### src/rtl/mul_accumulator_if.sv
// Stream bundle for mul_accumulator: burst control, product input and result output.
interface mul_accumulator_if #(
  parameter int PROD_W = 64,
  parameter int ACC_W  = 72,
  parameter int LEN_W  = 8
);
  logic              start;
  logic [LEN_W-1:0]  len;
  logic [PROD_W-1:0] prod_in;
  logic              in_valid;
  logic              in_ready;
  logic [ACC_W-1:0]  acc_out;
  logic              out_valid;
  logic              out_ready;
  logic [LEN_W-1:0]  count;
  logic              ovf;
  logic              busy;

  modport master (
    output start, len, prod_in, in_valid, out_ready,
    input  in_ready, acc_out, out_valid, count, ovf, busy
  );

  modport slave (
    input  start, len, prod_in, in_valid, out_ready,
    output in_ready, acc_out, out_valid, count, ovf, busy
  );
endinterface

### src/rtl/mul_accumulator.sv
// mul_accumulator: sums a programmed burst of unsigned products into a wide accumulator.
// Build option SATURATE_EN: clamp the accumulator to all-ones on carry instead of wrapping.
module mul_accumulator #(
  parameter int PROD_W = 64,
  parameter int ACC_W  = 72,
  parameter int LEN_W  = 8
) (
  input  logic clk,
  input  logic rst_n,
  mul_accumulator_if.slave bus
);
  localparam int SUM_W = ACC_W + 1;

  typedef enum logic [1:0] {
    IDLE  = 2'd0,
    ACCUM = 2'd1,
    DONE  = 2'd2
  } state_e;

  state_e           state_q, state_d;
  logic [ACC_W-1:0] acc_q, acc_d;
  logic [LEN_W-1:0] cnt_q, cnt_d;
  logic [LEN_W-1:0] len_q, len_d;
  logic             ovf_q, ovf_d;
  logic             hs;
  logic             last;
  logic [ACC_W:0]   sum;

  assign hs   = (state_q == ACCUM) && bus.in_valid;
  assign last = (cnt_q + LEN_W'(1)) == len_q;
  // bit ACC_W of the sum is the carry out of the accumulator
  assign sum  = {1'b0, acc_q} + SUM_W'(bus.prod_in);

  always_ff @(posedge clk or negedge rst_n) begin
    if (!rst_n) begin
      state_q <= IDLE;
    end else begin
      state_q <= state_d;
    end
  end

  always_comb begin
    state_d = state_q;
    unique case (state_q)
      IDLE:    if (bus.start) state_d = (bus.len == '0) ? DONE : ACCUM;
      ACCUM:   if (hs && last) state_d = DONE;
      DONE:    if (bus.out_ready) state_d = IDLE;
      default: state_d = IDLE;
    endcase
  end

  always_comb begin
    bus.in_ready  = 1'b0;
    bus.out_valid = 1'b0;
    bus.busy      = 1'b1;
    unique case (1'b1)
      state_q == IDLE:  bus.busy      = 1'b0;
      state_q == ACCUM: bus.in_ready  = 1'b1;
      state_q == DONE:  bus.out_valid = 1'b1;
      default: ;
    endcase
  end

  always_comb begin
    acc_d = acc_q;
    cnt_d = cnt_q;
    len_d = len_q;
    ovf_d = ovf_q;
    unique case (state_q)
      IDLE: begin
        if (bus.start) begin
          acc_d = '0;
          cnt_d = '0;
          ovf_d = 1'b0;
          len_d = bus.len;
        end
      end
      ACCUM: begin
        if (hs) begin
`ifdef SATURATE_EN
          acc_d = sum[ACC_W] ? '1 : sum[ACC_W-1:0];
`else
          acc_d = sum[ACC_W-1:0];
`endif
          cnt_d = cnt_q + LEN_W'(1);
          ovf_d = ovf_q | sum[ACC_W];
        end
      end
      default: ;
    endcase
  end

  always_ff @(posedge clk or negedge rst_n) begin
    if (!rst_n) begin
      acc_q <= '0;
      cnt_q <= '0;
      len_q <= '0;
      ovf_q <= 1'b0;
    end else begin
      acc_q <= acc_d;
      cnt_q <= cnt_d;
      len_q <= len_d;
      ovf_q <= ovf_d;
    end
  end

  assign bus.acc_out = acc_q;
  assign bus.count   = cnt_q;
  assign bus.ovf     = ovf_q;
endmodule
### src/flat_wrapper.sv
// flat-port wrapper written by rule: the top's interface ports become plain ports
module mul_accumulator_flat 
#(
  parameter int PROD_W = 64,
  parameter int ACC_W  = 72,
  parameter int LEN_W  = 8
)
  (clk, rst_n, bus_start, bus_len, bus_prod_in, bus_in_valid, bus_out_ready, bus_in_ready, bus_acc_out, bus_out_valid, bus_count, bus_ovf, bus_busy);
  mul_accumulator_if #(.PROD_W(PROD_W), .ACC_W(ACC_W), .LEN_W(LEN_W)) bus_i ();
  input  logic clk;
  input  logic rst_n;
  input wire logic [$bits(bus_i.start)-1:0] bus_start;
  input wire logic [$bits(bus_i.len)-1:0] bus_len;
  input wire logic [$bits(bus_i.prod_in)-1:0] bus_prod_in;
  input wire logic [$bits(bus_i.in_valid)-1:0] bus_in_valid;
  input wire logic [$bits(bus_i.out_ready)-1:0] bus_out_ready;
  output wire logic [$bits(bus_i.in_ready)-1:0] bus_in_ready;
  output wire logic [$bits(bus_i.acc_out)-1:0] bus_acc_out;
  output wire logic [$bits(bus_i.out_valid)-1:0] bus_out_valid;
  output wire logic [$bits(bus_i.count)-1:0] bus_count;
  output wire logic [$bits(bus_i.ovf)-1:0] bus_ovf;
  output wire logic [$bits(bus_i.busy)-1:0] bus_busy;
  assign bus_i.start = bus_start;
  assign bus_i.len = bus_len;
  assign bus_i.prod_in = bus_prod_in;
  assign bus_i.in_valid = bus_in_valid;
  assign bus_i.out_ready = bus_out_ready;
  assign bus_in_ready = bus_i.in_ready;
  assign bus_acc_out = bus_i.acc_out;
  assign bus_out_valid = bus_i.out_valid;
  assign bus_count = bus_i.count;
  assign bus_ovf = bus_i.ovf;
  assign bus_busy = bus_i.busy;
  mul_accumulator #(.PROD_W(PROD_W), .ACC_W(ACC_W), .LEN_W(LEN_W)) u_core (.clk(clk), .rst_n(rst_n), .bus(bus_i));
endmodule
### config.mk
export PLATFORM = asap7
export DESIGN_NAME = mul_accumulator_flat
export DESIGN_NICKNAME = d
export VERILOG_FILES = /design/src/rtl/mul_accumulator_if.sv /design/src/rtl/mul_accumulator.sv /design/src/flat_wrapper.sv
export SDC_FILE = /design/constraint.sdc
export NUM_CORES = 1
export LEC_CHECK = 0
export BUFFER_PORTS_ARGS = -buffer_cell BUFx2_ASAP7_75t_R
export CORE_MARGIN = 0.5
export CORE_UTILIZATION = 30
export CORNER = TC
export CTS_BUF_LIST = BUFx8_ASAP7_75t_R
export DETAILED_ROUTE_END_ITERATION = 10
export GPL_TIMING_DRIVEN = 0
export PLACE_DENSITY = 0.45
export SLEW_MARGIN = 20
export SYNTH_ARGS = -nofsm -noshare
export SYNTH_HDL_FRONTEND = slang
export SYNTH_SLANG_ARGS = --single-unit
### constraint.sdc
# times in ps, capacitances in fF
create_clock -name clk -period 620 [get_ports clk]
set_clock_uncertainty 5 [all_clocks]
set_input_delay 0 -clock clk [delete_from_list [all_inputs] [get_ports clk]]
set_output_delay 0 -clock clk [all_outputs]
set_load 10 [all_outputs]
### After elaboration in Yosys (flattened, before gate mapping)

Cells that the tools add are included.

| storage, ports and cells | value |
|---|---|
| register bits after elaboration | 91 |
| output and inout port bits | 84 |

| operators by class | value |
|---|---|
| add/subtract/negate cells | 2 |
| equal/unequal tests | 7 |
| mux-type cells | 17 |
| bitwise gates (word level) | 1 |
| reduce and logical (&&, ||, !) cells | 8 |

Operators by type and width:

| kind | count |
|---|---|
| $mux 72 | 2 |
| $pmux 72 s2 | 1 |
| $add 72x64->73 | 1 |
| $mux 8 | 2 |
| $pmux 8 s2 | 1 |
| $add 8x1->8 const B | 1 |
| $eq 8x8->1 | 1 |
| $logic_not 8->1 | 1 |
| $mux 2 | 4 |
| $ne 2x2->1 const B | 3 |
| $pmux 2 s3 | 1 |
| $reduce_and 3->1 | 2 |
| $mux 1 | 5 |
| $eq 2x1->1 const B | 1 |
| $eq 2x2->1 const B | 1 |
| $logic_and 1x1->1 | 2 |
| $logic_not 2->1 | 1 |
| $ne 2x1->1 const B | 1 |
| $pmux 1 s2 | 1 |
| $reduce_and 2->1 | 1 |
| $reduce_bool 2->1 | 1 |
| $or 1x1->1 | 1 |

### Logic depth before layout (Yosys ltp)

Gate-level depths: netlist of the first run.

| depth | value |
|---|---|
| word-level depth | 5 |
| mapped depth | 15 |
| depth with buffers taken out | 15 |

### Worst setup path after synthesis of the first run

No wires, ideal clock.

| timing | value |
|---|---|
| path type | reg-to-reg |
| start point | reg u_core.acc_q[0] (netlist: u_core.bus.acc_out[0]) |
| end point | reg u_core.acc_q[62] (netlist: u_core.bus.acc_out[62]) |
| setup time | 28.3 ps |
| arrival time | 502.3 ps |
| required time | 586.7 ps |
| path slack | 84.4 ps |
| stages on the path, launching flop included | 16 |
| buffers on the path | 0 |
| clock period less this slack | 535.6 ps |
| path through | DFFASRHQNx1 > INVx1 > AND2x2 > FAx1 > INVx1 > MAJx2 > AO211x2 > AND4x1 > OA211x2 > OA21x2 > OA211x2 > OA21x2 > AND2x4 > OR4x1 > OA211x2 > OAI21x1 |

| on the way | value |
|---|---|
| cells in the longest elaborated chain, start to end | 3 |

Ends and longest elaborated chain:

| item | line | RTL |
|---|---|---|
| start, declared | mul_accumulator.sv:21 | `logic [ACC_W-1:0] acc_q, acc_d;` |
| start signal, assigned | mul_accumulator.sv:95 | `acc_q <= '0;` |
| start signal, assigned | mul_accumulator.sv:100 | `acc_q <= acc_d;` |
| $add 72x64->73 | mul_accumulator.sv:32 | `assign sum = {1'b0, acc_q} + SUM_W'(bus.prod_in);` |
| $mux 72 | mul_accumulator.sv:79 | `if (hs) begin` |
| $pmux 72 s2 | mul_accumulator.sv:69 | `unique case (state_q)` |

No other way between the ends. The select of a mux whose other input is x is not followed.
A chain may end at the register's enable or synchronous reset.

### Worst setup path in the final report of the first run

| timing | value |
|---|---|
| start point | reg u_core.acc_q[0] (netlist: u_core.bus.acc_out[0]) |
| end point | reg u_core.acc_q[68] (netlist: u_core.bus.acc_out[68]) |

Same word-level chain as after synthesis.

==> impl_metrics.env, run 1 <==
export IMPL_status="complete, no violations"
export IMPL_num_rows=82
export IMPL_path_max_fanout=4
export IMPL_cts_buffers=9
export IMPL_crit_arrival_ps=568
export IMPL_wl_m2_um=2010
export IMPL_path_clk_slew_ps=20
export IMPL_worstSetupStartpoint="u_core.bus.acc_out[0]"
export IMPL_ir_drop_v=0.00188
export IMPL_n_antenna_cell=0
export IMPL_worst_pin_slew_ps=147
export IMPL_swShare=0.515
export IMPL_post_dp_hpwl_um=3770
export IMPL_slew_headroom=0.540
export IMPL_globalplace_congestion=0.599
export IMPL_viasPerCell=7.50
export IMPL_crit_path_start_kind="register"
export IMPL_pwr_share_clk=0.062
export IMPL_max_freq_mhz=1880
export IMPL_min_from="bus_prod_in[49]"
export IMPL_synth_area_top_cells="DFFASRHQNx1 (23%), XNOR2x2 (11%), AO21x1 (10%), AND2x2 (8.5%), AND3x1 (5.4%)"
export IMPL_synthDominantCellAreaShare=0.230
export IMPL_crit_type="reg -> reg"
export IMPL_cp_end_kind="register"
export IMPL_yosys_area_share_simple=0.249
export IMPL_synthCells=1240
export IMPL_seq_area_frac_synth=0.230
export IMPL_drt_wl_total_um=4650
export IMPL_hp_class="in -> reg"
export IMPL_top_layer="M5"
export IMPL_regToRegSetupSlack_ps=88
export IMPL_num_vias=13200
export IMPL_mappedNetlistArea_um2=150
export IMPL_grt_pass1_wl_um=6830
export IMPL_ff_latch_area_um2=34.5
export IMPL_start_util=0.304
export IMPL_hold_viol_final=0
export IMPL_drc=0
export IMPL_power_density_mw_per_mm2=11500
export IMPL_nets=1663
export IMPL_rsz0062_at_grt="no"
export IMPL_fin_tns_setup_ps=0
export IMPL_ctsHtreeMaxLevel=3
export IMPL_wire_per_inst_um=2.65
export IMPL_yosysTopAreaCell="DFFASRHQNx1"
export IMPL_finalMaxSlewViolations=0
export IMPL_fin_crit_sh=0.858
export IMPL_areaGrowthSynthToFinish_pct=19.5
export IMPL_drt_antenna_violating_nets=0
export IMPL_overflow=0
export IMPL_p_sw_uw=1060
export IMPL_syn_area_per_cell_um2=0.121
export IMPL_p_leak_uw=0.134
export IMPL_synth_fa_ha_area_frac=0.0355
export IMPL_globalRouteTotalUtil=0.103
export IMPL_yosys_warnings=1
export IMPL_r2r_start="u_core.bus.acc_out[0]"
export IMPL_combPwrFrac=0.767
export IMPL_dr_pass1_iters=3
export IMPL_synth_distinct_cells=43
export IMPL_ys_seq_elements=91
export IMPL_clk_latency_ps=60
export IMPL_coreArea_um2=494
export IMPL_holdPathEnd="u_core.bus.acc_out[49]"
export IMPL_ios=161
export IMPL_route_m3_wl_um=2310
export IMPL_port_buffers=157
export IMPL_cts_sinks=91
export IMPL_r2r_cells=15
export IMPL_fin_crit_ps=532
export IMPL_synth_compound_area_share=0.302
export IMPL_seqPwrFrac=0.171
export IMPL_design_die_area_um2=546
export IMPL_die_h_um=23.4
export IMPL_cp_required_ps=657
export IMPL_final_setup_viol_count=0
export IMPL_cts_tree="done"
export IMPL_reg2reg_to="u_core.bus.acc_out[68]"
export IMPL_multi_input_comb_area_um2=107
export IMPL_synth_xor_area_frac=0.128
export IMPL_m4_length_um=262
export IMPL_cts_root_buf="BUFx8"
export IMPL_postCtsResizedCells=0
export IMPL_grt_max_degree=40
export IMPL_drive_gt1_frac=0.455
export IMPL_ctsLongestPathBuffers=2
export IMPL_drtIter0Drc=256
export IMPL_p_int_uw=997
export IMPL_grt_pass1_vias=12000
export IMPL_fill_cells=2630
export IMPL_synth_comb_area_leader="compound AO/OA/AOI/OAI gates"
export IMPL_whs_path_depth=5
export IMPL_utilization=0.363
export IMPL_fp_dieW_um=23.4
export IMPL_drv_cap=0
-- routing by layer --
metal  vias to the layer above  global-route usage
M7                           -                   0
M2                        7568               0.249
M1                        4937                   -
M4                         102              0.0205
M3                         555               0.215
M5                           0              0.0138
M6                           0                   0
-- power groups by stage --
stage	clock network (uW)	logic (uW)	registers, uW
2_1_floorplan	0	1310	345
3_3_place_gp	0	1560	356
3_5_place_dp	0	1560	357
4_1_cts	131	1580	353
5_1_grt	136	1640	360
6_report	127	1580	352
-- cells by family after synthesis --
logic type / count (synthesis)
buffers and inverters: 162
other: 1
xor gates and xnor gates: 120
and+or+nand+nor: 412
adders and majority gates: 40
DFF: 91
AOI/OAI and AO/OA: 414
-- cell usage in the layout, fill, tap and decap left out, types with 4 or more instances in the layout --
cell | netlist | routed
BUFx2 | 31 | 272
AO21x1 | 176 | 176
AND2x2 | 146 | 146
INVx1 | 124 | 125
XNOR2x2 | 105 | 105
AND3x1 | 93 | 93
DFFASRHQNx1 | 91 | 91
TIEHIx1 | 1 | 91
NAND2x1 | 66 | 66
OAI21x1 | 65 | 65
OA21x2 | 45 | 45
MAJx2 | 39 | 39
OA211x2 | 35 | 35
OR2x2 | 27 | 27
AOI21x1 | 26 | 26
OR3x1 | 19 | 19
AND4x1 | 17 | 17
NOR2x1 | 16 | 16
AO221x1 | 16 | 16
XOR2x2 | 13 | 13
AO22x1 | 12 | 12
AO32x1 | 10 | 10
OR4x1 | 9 | 9
BUFx8 | 0 | 9
AO31x2 | 7 | 7
INVx2 | 6 | 7
AOI211x1 | 6 | 6
NAND3x1 | 6 | 6
OR5x1 | 4 | 4
OA31x2 | 4 | 4
NOR3x1 | 4 | 4
-- cells in the mapped netlist, drive strengths merged --
cell and n:
BUF 32, AND3 93, INV 130, XNOR2 107
NOR3 4, OR4 9, AOI22 2, OA21 45
AOI211 6, OA211 35, OAI21 65, AO211 1
AND4 17, NAND2 66, OA31 4, AO221 16
AOI221 3, AOI21 26, FA 1, XOR2 13
NAND3 6, OR5 4, OR2 28, AO21 176
AND5 3, AO22 12, OAI22 3, AO222 1
DFFASRHQN 91, AND2 147, AO31 7, MAJ 39
TIEHI 1, OR3 19, NOR2 16, OA22 1
AO32 10, OA222 1
-- repair_timing --
| action | in CTS | in global routing |
|---|---|---|
| setup buffers | 0 | 0 |
| hold endpoints to repair | 113 | 0 |
| hold buffers | 85 | 0 |
-- registers in the layout, indices dropped and copies added (netlist names) --
register            count
u_core.bus.count        8
u_core.state_q          2
u_core.len_q            8
u_core.bus.ovf          1
u_core.bus.acc_out     72
-- area by class of cell --
cell class | count | area share
flip-flops and latches | 91 | 0.192
multi-input cells | 986 | 0.599
inverters | 130 | 0.0322
clock inverters | 7 | 0.00301
clock buffers | 9 | 0.00878
plain buffers | 32 | 0.0131
repair buffers | 244 | 0.103
well taps | 164 | 0.0267
tie cells | 91 | 0.0222
-- worst max-delay path by stage --
stage	endpoint	slack [ps]	cells after the start
after floorplan	u_core.bus.acc_out[62]	84	15
after global placement	u_core.bus.acc_out[68]	93	15
after detailed placement	u_core.bus.acc_out[68]	97	14
after CTS	u_core.bus.acc_out[68]	89	15
after global routing	u_core.bus.acc_out[68]	72	15
final	u_core.bus.acc_out[68]	88	15
-- critical path, cell delays in order (launching register included) --
cell	delay [ps]
DFFASRHQNx1	67
INVx1	21
AND2x2	24
FAx1	23
INVx1	18
MAJx2	32
AO211x2	34
AO31x2	28
AO21x1	33
AO21x1	32
AO221x1	47
AOI21x1	19
OA21x2	34
OR4x1	41
XNOR2x2	30
AND2x2	19
-- per-stage QoR --
stage               cell area (um^2)  power, uW  instances  setup slack [ps]  hold WS [ps]
global route                     179       2140       1754              71.8         0.790
floorplan                        154       1650       1330              84.4         -26.2
global placement                 170       1910       1651              93.4          21.3
detailed placement               171       1920       1653              96.9          10.2
CTS                              179       2060       1754              88.9         0.135
finish                           179       2060       1754              88.3          2.88
(Power assumes the default switching activity.)
==> inputs of run 2 (changes only) <==
- CELL_PAD_IN_SITES_DETAIL_PLACEMENT: not set -> 0
- CELL_PAD_IN_SITES_GLOBAL_PLACEMENT: not set -> 2
- GPL_ROUTABILITY_DRIVEN: not set -> 0
- PLACE_DENSITY: 0.45 -> 0.65
==> run 2 against run 1 <==
Combinational power about the same. Sequential share of layout area about the same. Setup slack got worse by 17 ps. Global-route usage increased by 0.085 points. Wire length increased by 0.65%. Flip-flop and latch count unchanged. Critical path type unchanged. Largest power group unchanged.
==> impl_metrics.env, run 2 (synthesized netlist as in run 1, its figures left out) <==
export IMPL_status="complete, no violations"
export IMPL_ctsLongestPathBuffers=2
export IMPL_num_vias=13100
export IMPL_drv_cap=0
export IMPL_p_sw_uw=1060
export IMPL_path_clk_slew_ps=21
export IMPL_final_setup_viol_count=0
export IMPL_finalMaxSlewViolations=0
export IMPL_port_buffers=157
export IMPL_swShare=0.514
export IMPL_regToRegSetupSlack_ps=71
export IMPL_p_leak_uw=0.134
export IMPL_areaGrowthSynthToFinish_pct=19.5
export IMPL_fp_dieW_um=23.4
export IMPL_num_rows=82
export IMPL_seqPwrFrac=0.172
export IMPL_drc=0
export IMPL_setup_slack_ps=71.2
export IMPL_die_h_um=23.4
export IMPL_cts_tree="done"
export IMPL_path_buf_inv=2
export IMPL_fin_crit_ps=549
export IMPL_coreArea_um2=494
export IMPL_globalRouteTotalUtil=0.104
export IMPL_design_die_area_um2=546
export IMPL_grt_max_degree=44
export IMPL_cts_sinks=91
export IMPL_post_dp_hpwl_um=3790
export IMPL_viasPerCell=7.46
export IMPL_fin_tns_setup_ps=0
export IMPL_max_freq_mhz=1820
export IMPL_largest_register_ffs=72
export IMPL_hold_viol_final=0
export IMPL_place_ws_ps=83.1
export IMPL_utilization=0.363
export IMPL_fin_crit_sh=0.885
export IMPL_drtIter0Drc=245
export IMPL_cp_cell_sequence="INVx1 -> AND2x2 -> FAx1 -> INVx1 -> MAJx2 -> AO211x2 -> AO31x2 -> AO21x1 -> AO21x1 -> AO221x1 -> AOI21x1 -> OA21x2 -> OR4x1 -> XNOR2x2 -> AND2x2"
export IMPL_drt_wl_total_um=4680
export IMPL_cp_required_ps=657
export IMPL_combPwrFrac=0.768
export IMPL_worst_pin_slew_ps=134
export IMPL_slew_headroom=0.583
export IMPL_postCtsResizedCells=0
export IMPL_clk_latency_ps=60
export IMPL_cts_root_buf="BUFx8"
export IMPL_cpPeakStageDelay_ps=69
export IMPL_p_int_uw=998
export IMPL_start_util=0.304
export IMPL_grt_pass1_wl_um=6870
export IMPL_numPlacedInstances=1653
export IMPL_post_cts_setup_buffers=0
export IMPL_rsz0062_at_grt="no"
export IMPL_crit_type="reg -> reg"
export IMPL_drive_gt1_frac=0.455
export IMPL_drt_antenna_violating_nets=0
export IMPL_layout_commonest_cell="BUFx2"
export IMPL_n_antenna_cell=0
export IMPL_nets=1665
export IMPL_grt_pass1_vias=12200
export IMPL_dr_pass1_iters=4
export IMPL_ios=161
export IMPL_ctsHtreeMaxLevel=3
export IMPL_crit_arrival_ps=585
export IMPL_pwr_share_clk=0.060
export IMPL_crit_slowest_cell="DFFASRHQNx1"
export IMPL_wire_per_inst_um=2.67
export IMPL_overflow=0
export IMPL_layout_common_cells="BUFx2 (274), AO21x1 (176), AND2x2 (146)"
export IMPL_ir_drop_v=0.00216
export IMPL_crit_path_start_kind="register"
export IMPL_hp_class="in -> async"
export IMPL_cp_end_kind="register"
export IMPL_path_max_fanout=4
export IMPL_cpLargestDelayFamily="compound AO/OA/AOI/OAI gates"
export IMPL_final_cells=1755
export IMPL_power_density_mw_per_mm2=11500
export IMPL_cts_buffers=9
## run 2: cell count changes in the layout (fill, tap and decap cells not counted), sizes merged
cell / before / now
BUF: 285 / 287
INV: 137 / 136
## run 2: layout make-up
type,count,area (um^2)
timing repair buffer,246,18.6
tie,91,3.98
buffer,32,2.35
clock buffer,9,1.57
multi-input combinational,986,107
inverter,130,5.77
sequential,91,34.5
tap,164,4.78
fill,2671,314
clock inverter,6,0.423
## run 2: path summary, 6_finish.rpt
path	start	endpoint	depth (start not counted)
max in group asynchronous	rst_n	u_core.state_q[0]	6
setup reg to reg	u_core.bus.acc_out[0]	u_core.bus.acc_out[68]	15
min in group clk	bus_prod_in[59]	u_core.bus.acc_out[59]	5
hold / removal	rst_n	u_core.bus.acc_out[41]	4
setup / recovery	u_core.bus.acc_out[0]	u_core.bus.acc_out[68]	15
hold reg to reg	u_core.bus.acc_out[61]	u_core.bus.acc_out[61]	1
## run 2: tightest hold or removal path, stage by stage
cell   delay, ps
BUFx2         13
BUFx2         16
BUFx4         21
BUFx2         53
## run 2: per-layer routing
metal  part of all wire  wire length, um  vias to the layer above  global-route usage
M2                 0.44             2050                     7493               0.252
M5                0.026              123                        0              0.0254
M7                    0                0                        -                   0
M3                 0.49             2280                      534               0.212
M4                0.048              225                      124              0.0150
M1                    -                -                     4940                   -
M6                    0                0                        0                   0
## run 2: stage by stage
step           hold WS, ps  cell area (um^2)  total power [uW]
2_1_floorplan        -26.2               154              1650
3_3_place_gp          21.3               170              1910
3_5_place_dp          8.25               171              1920
4_1_cts              0.373               179              2070
5_1_grt               1.42               179              2140
6_report              2.26               179              2060
## run 2: timing repair
item,4_1_cts,5_1_grt
hold buffers,87,0
hold endpoints to repair,110,0
endpoints found under the setup margin,0,0
## run 2: power groups by stage
stage               combinational (uW)  clock, uW  sequential [uW]
floorplan                         1310          0              345
global placement                  1560          0              357
detailed placement                1560          0              357
CTS                               1580        128              353
global route                      1640        134              360
finish                            1580        124              353
==> inputs of run 3 (changes only) <==
- ABC_AREA: not set -> 1
- CELL_PAD_IN_SITES_DETAIL_PLACEMENT: 0 -> 2
- PLACE_DENSITY: 0.65 -> 0.66
==> run 3 against run 2 <==
Fmax is 21% higher. Register-to-register slack better by 96 ps. Synthesized cell count is 16% higher. Utilization is 0.090 points lower. Total power is 0.85% lower. Sequential share of layout area is 1.2 points lower. Setup slack better by 96 ps. Highest routed layer unchanged. Cell count is 13% higher. Flip-flop and latch count stayed put. Critical path depth is 2 lower. Critical endpoint is now u_core.bus.acc_out[58]. Die area is 6.3% higher. Via count is 2.1% higher.
==> impl_metrics.env, run 3 <==
export IMPL_drt_antenna_violating_nets=0
export IMPL_fin_crit_ps=453
export IMPL_min_from="bus_prod_in[0]"
export IMPL_drt_wl_total_um=4990
export IMPL_cp_required_ps=658
export IMPL_coreArea_um2=528
export IMPL_dpl_cell_area_um2=181
export IMPL_place_ws_ps=158
export IMPL_drive_gt1_frac=0.350
export IMPL_holdPathEnd="u_core.bus.acc_out[0]"
export IMPL_fin_crit_sh=0.730
export IMPL_post_dp_hpwl_um=4260
export IMPL_holdBufCountCts=103
export IMPL_cts_sinks=91
export IMPL_max_freq_mhz=2210
export IMPL_final_setup_viol_count=0
export IMPL_async_flop_share=1.00
export IMPL_cts_buffers=9
export IMPL_m4_length_um=207
export IMPL_drtIter0Drc=208
export IMPL_path_buf_inv=2
export IMPL_synth_area_top_cells="DFFASRHQNx1 (22%), OAI21x1 (11%), NAND2x1 (9.5%), AND2x2 (9.4%), AOI21x1 (9.0%)"
export IMPL_areaGrowthSynthToFinish_pct=19.6
export IMPL_final_cells=1976
export IMPL_finalMaxSlewViolations=0
export IMPL_synth_common_cells="INVx1 (232), NAND2x1 (174), AND2x2 (171)"
export IMPL_postCtsResizedCells=0
export IMPL_status="complete, no violations"
export IMPL_p_leak_uw=0.146
export IMPL_fp_dieW_um=24.1
export IMPL_worst_pin_slew_ps=121
export IMPL_dr_pass1_iters=3
export IMPL_synth_ff_type="DFFASRHQNx1"
export IMPL_num_rows=85
export IMPL_nets=1879
export IMPL_cpLargestDelayFamily="compound AO/OA/AOI/OAI gates"
export IMPL_ctsHtreeMaxLevel=3
export IMPL_slew_headroom=0.621
export IMPL_viasPerCell=6.76
export IMPL_layout_common_cells="BUFx2 (277), INVx1 (233), NAND2x1 (174)"
export IMPL_path_clk_slew_ps=21
export IMPL_grt_pass1_wl_um=7470
export IMPL_route_m3_wl_um=2660
export IMPL_ctsLongestPathBuffers=2
export IMPL_synth_distinct_cells=36
export IMPL_start_util=0.303
export IMPL_cp_end_kind="register"
export IMPL_r2r_cells=13
export IMPL_overflow=0
export IMPL_num_vias=13400
export IMPL_crit_path_start_kind="register"
export IMPL_path_max_fanout=5
export IMPL_power_density_mw_per_mm2=10700
export IMPL_layout_commonest_cell="BUFx2"
export IMPL_hp_class="in -> reg"
export IMPL_hold_viol_final=0
export IMPL_globalRouteTotalUtil=0.105
export IMPL_ff_latch_area_um2=34.5
export IMPL_yosysTopAreaCell="DFFASRHQNx1"
export IMPL_crit_arrival_ps=491
export IMPL_fin_tns_setup_ps=0
export IMPL_port_buffers=160
export IMPL_crit_type="reg -> reg"
export IMPL_worst_path_most_repeated_cell="OAI21x1"
export IMPL_regToRegSetupSlack_ps=167
export IMPL_whs_path_depth=4
export IMPL_design_die_area_um2=580
export IMPL_final_cell_area_um2=191
export IMPL_drv_cap=0
export IMPL_n_antenna_cell=0
export IMPL_setup_slack_ps=167
export IMPL_ys_seq_elements=91
export IMPL_post_cts_setup_buffers=0
export IMPL_synthCells=1435
export IMPL_numPlacedInstances=1857
export IMPL_r2r_start="u_core.bus.acc_out[1]"
export IMPL_yosysMostFrequentCell="INVx1"
export IMPL_crit_slowest_cell="DFFASRHQNx1"
export IMPL_grt_max_degree=41
export IMPL_fill_cells=3451
export IMPL_reg2reg_to="u_core.bus.acc_out[58]"
export IMPL_wire_per_inst_um=2.52
export IMPL_cpPeakStageDelay_ps=78
export IMPL_synthDominantCellAreaShare=0.216
export IMPL_cp_cell_sequence="INVx1 -> FAx1 -> INVx1 -> NAND3x1 -> NOR2x1 -> OAI21x1 -> OAI21x1 -> AOI21x1 -> OAI21x1 -> NAND2x1 -> NAND2x1 -> AND2x2 -> OAI21x1"
export IMPL_ios=161
export IMPL_drc=0
export IMPL_wl_m2_um=2030
export IMPL_seq_area_frac_synth=0.216
export IMPL_clk_latency_ps=62
export IMPL_mappedNetlistArea_um2=160
export IMPL_yosys_warnings=1
export IMPL_cts_root_buf="BUFx8"
export IMPL_multi_input_comb_area_um2=113
export IMPL_ir_drop_v=0.00184
export IMPL_largest_register_ffs=72
export IMPL_syn_area_per_cell_um2=0.111
export IMPL_cts_tree="done"
export IMPL_grt_pass1_vias=13400
export IMPL_die_h_um=24.1
export IMPL_rsz0062_at_grt="no"
run 3: cell types whose count changed in the layout (fill, tap and decap cells not counted), moves of 25 or more:
| cell | before | now |
|---|---|---|
| AND2x2 | 146 | 171 |
| AND3x1 | 93 | 20 |
| AO21x1 | 176 | 86 |
| AOI21x1 | 26 | 124 |
| INVx1 | 126 | 233 |
| MAJx2 | 39 | 1 |
| NAND2x1 | 66 | 174 |
| NOR2x1 | 16 | 130 |
| OA211x2 | 35 | 1 |
| OAI21x1 | 65 | 156 |
| XNOR2x2 | 105 | 56 |
run 3: logic make-up (layout without fill, tap and decap cells):
| family | after synthesis | after routing | synth area share |
|---|---|---|---|
| flip-flops | 91 | 91 | 0.216 |
| adder cells (fa/ha/maj) | 2 | 2 | 0.00210 |
| AO/OA/AOI/OAI | 438 | 438 | 0.306 |
| other | 1 | 91 | 0.000274 |
| AND/OR/NAND/NOR | 538 | 538 | 0.301 |
| XOR/XNOR | 96 | 96 | 0.0966 |
| buffers and inverters | 269 | 550 | 0.0788 |
run 3: tightest hold or removal path, delay by kind of cell:
kind	cells	cell delay [ps]
AO/OA/AOI/OAI	2	51
buffers and inverters	2	35
run 3: per-stage QoR:
step / utilization / total power, uW / hold WS, ps
2_1_floorplan: - / 1620 / -26.2
3_3_place_gp: 0.342 / 1880 / 21.2
3_5_place_dp: 0.343 / 1890 / 10.5
4_1_cts: 0.362 / 2060 / 0.201
5_1_grt: 0.362 / 2140 / 1.90
6_report: 0.362 / 2040 / 5.18
run 3: report_power, final:
group / switching [uW] / internal [uW]
combinational: 1040 / 542
sequential: 69.0 / 251
clock: 77.1 / 60.8
run 3: worst max path at each step:
stage / start / end / slack [ps] / cells past startpoint
global route: u_core.bus.acc_out[1] / u_core.bus.acc_out[58] / 139 / 13
global placement: u_core.bus.acc_out[1] / u_core.bus.acc_out[58] / 161 / 13
detailed placement: u_core.bus.acc_out[1] / u_core.bus.acc_out[58] / 158 / 13
floorplan: u_core.bus.acc_out[1] / u_core.bus.acc_out[58] / 182 / 13
finish: u_core.bus.acc_out[1] / u_core.bus.acc_out[58] / 167 / 13
CTS: u_core.bus.acc_out[1] / u_core.bus.acc_out[58] / 156 / 13
run 3: cell type report:
| cell class | instances | area share |
|---|---|---|
| Buffer | 16 | 0.00617 |
| Clock buffer | 10 | 0.00914 |
| Clock inverter | 6 | 0.00419 |
| Inverter | 253 | 0.0597 |
| Multi-Input combinational cell | 1074 | 0.589 |
| Sequential cell | 91 | 0.180 |
| Tap cell | 170 | 0.0259 |
| Tie cell | 91 | 0.0208 |
| Timing Repair Buffer | 265 | 0.104 |
run 3: metal layers:
layer  GRT usage  part of all wire
M7             0                 0
M6             0                 0
M5        0.0186             0.019
M4        0.0197             0.041
M3         0.234              0.53
M2         0.232              0.41
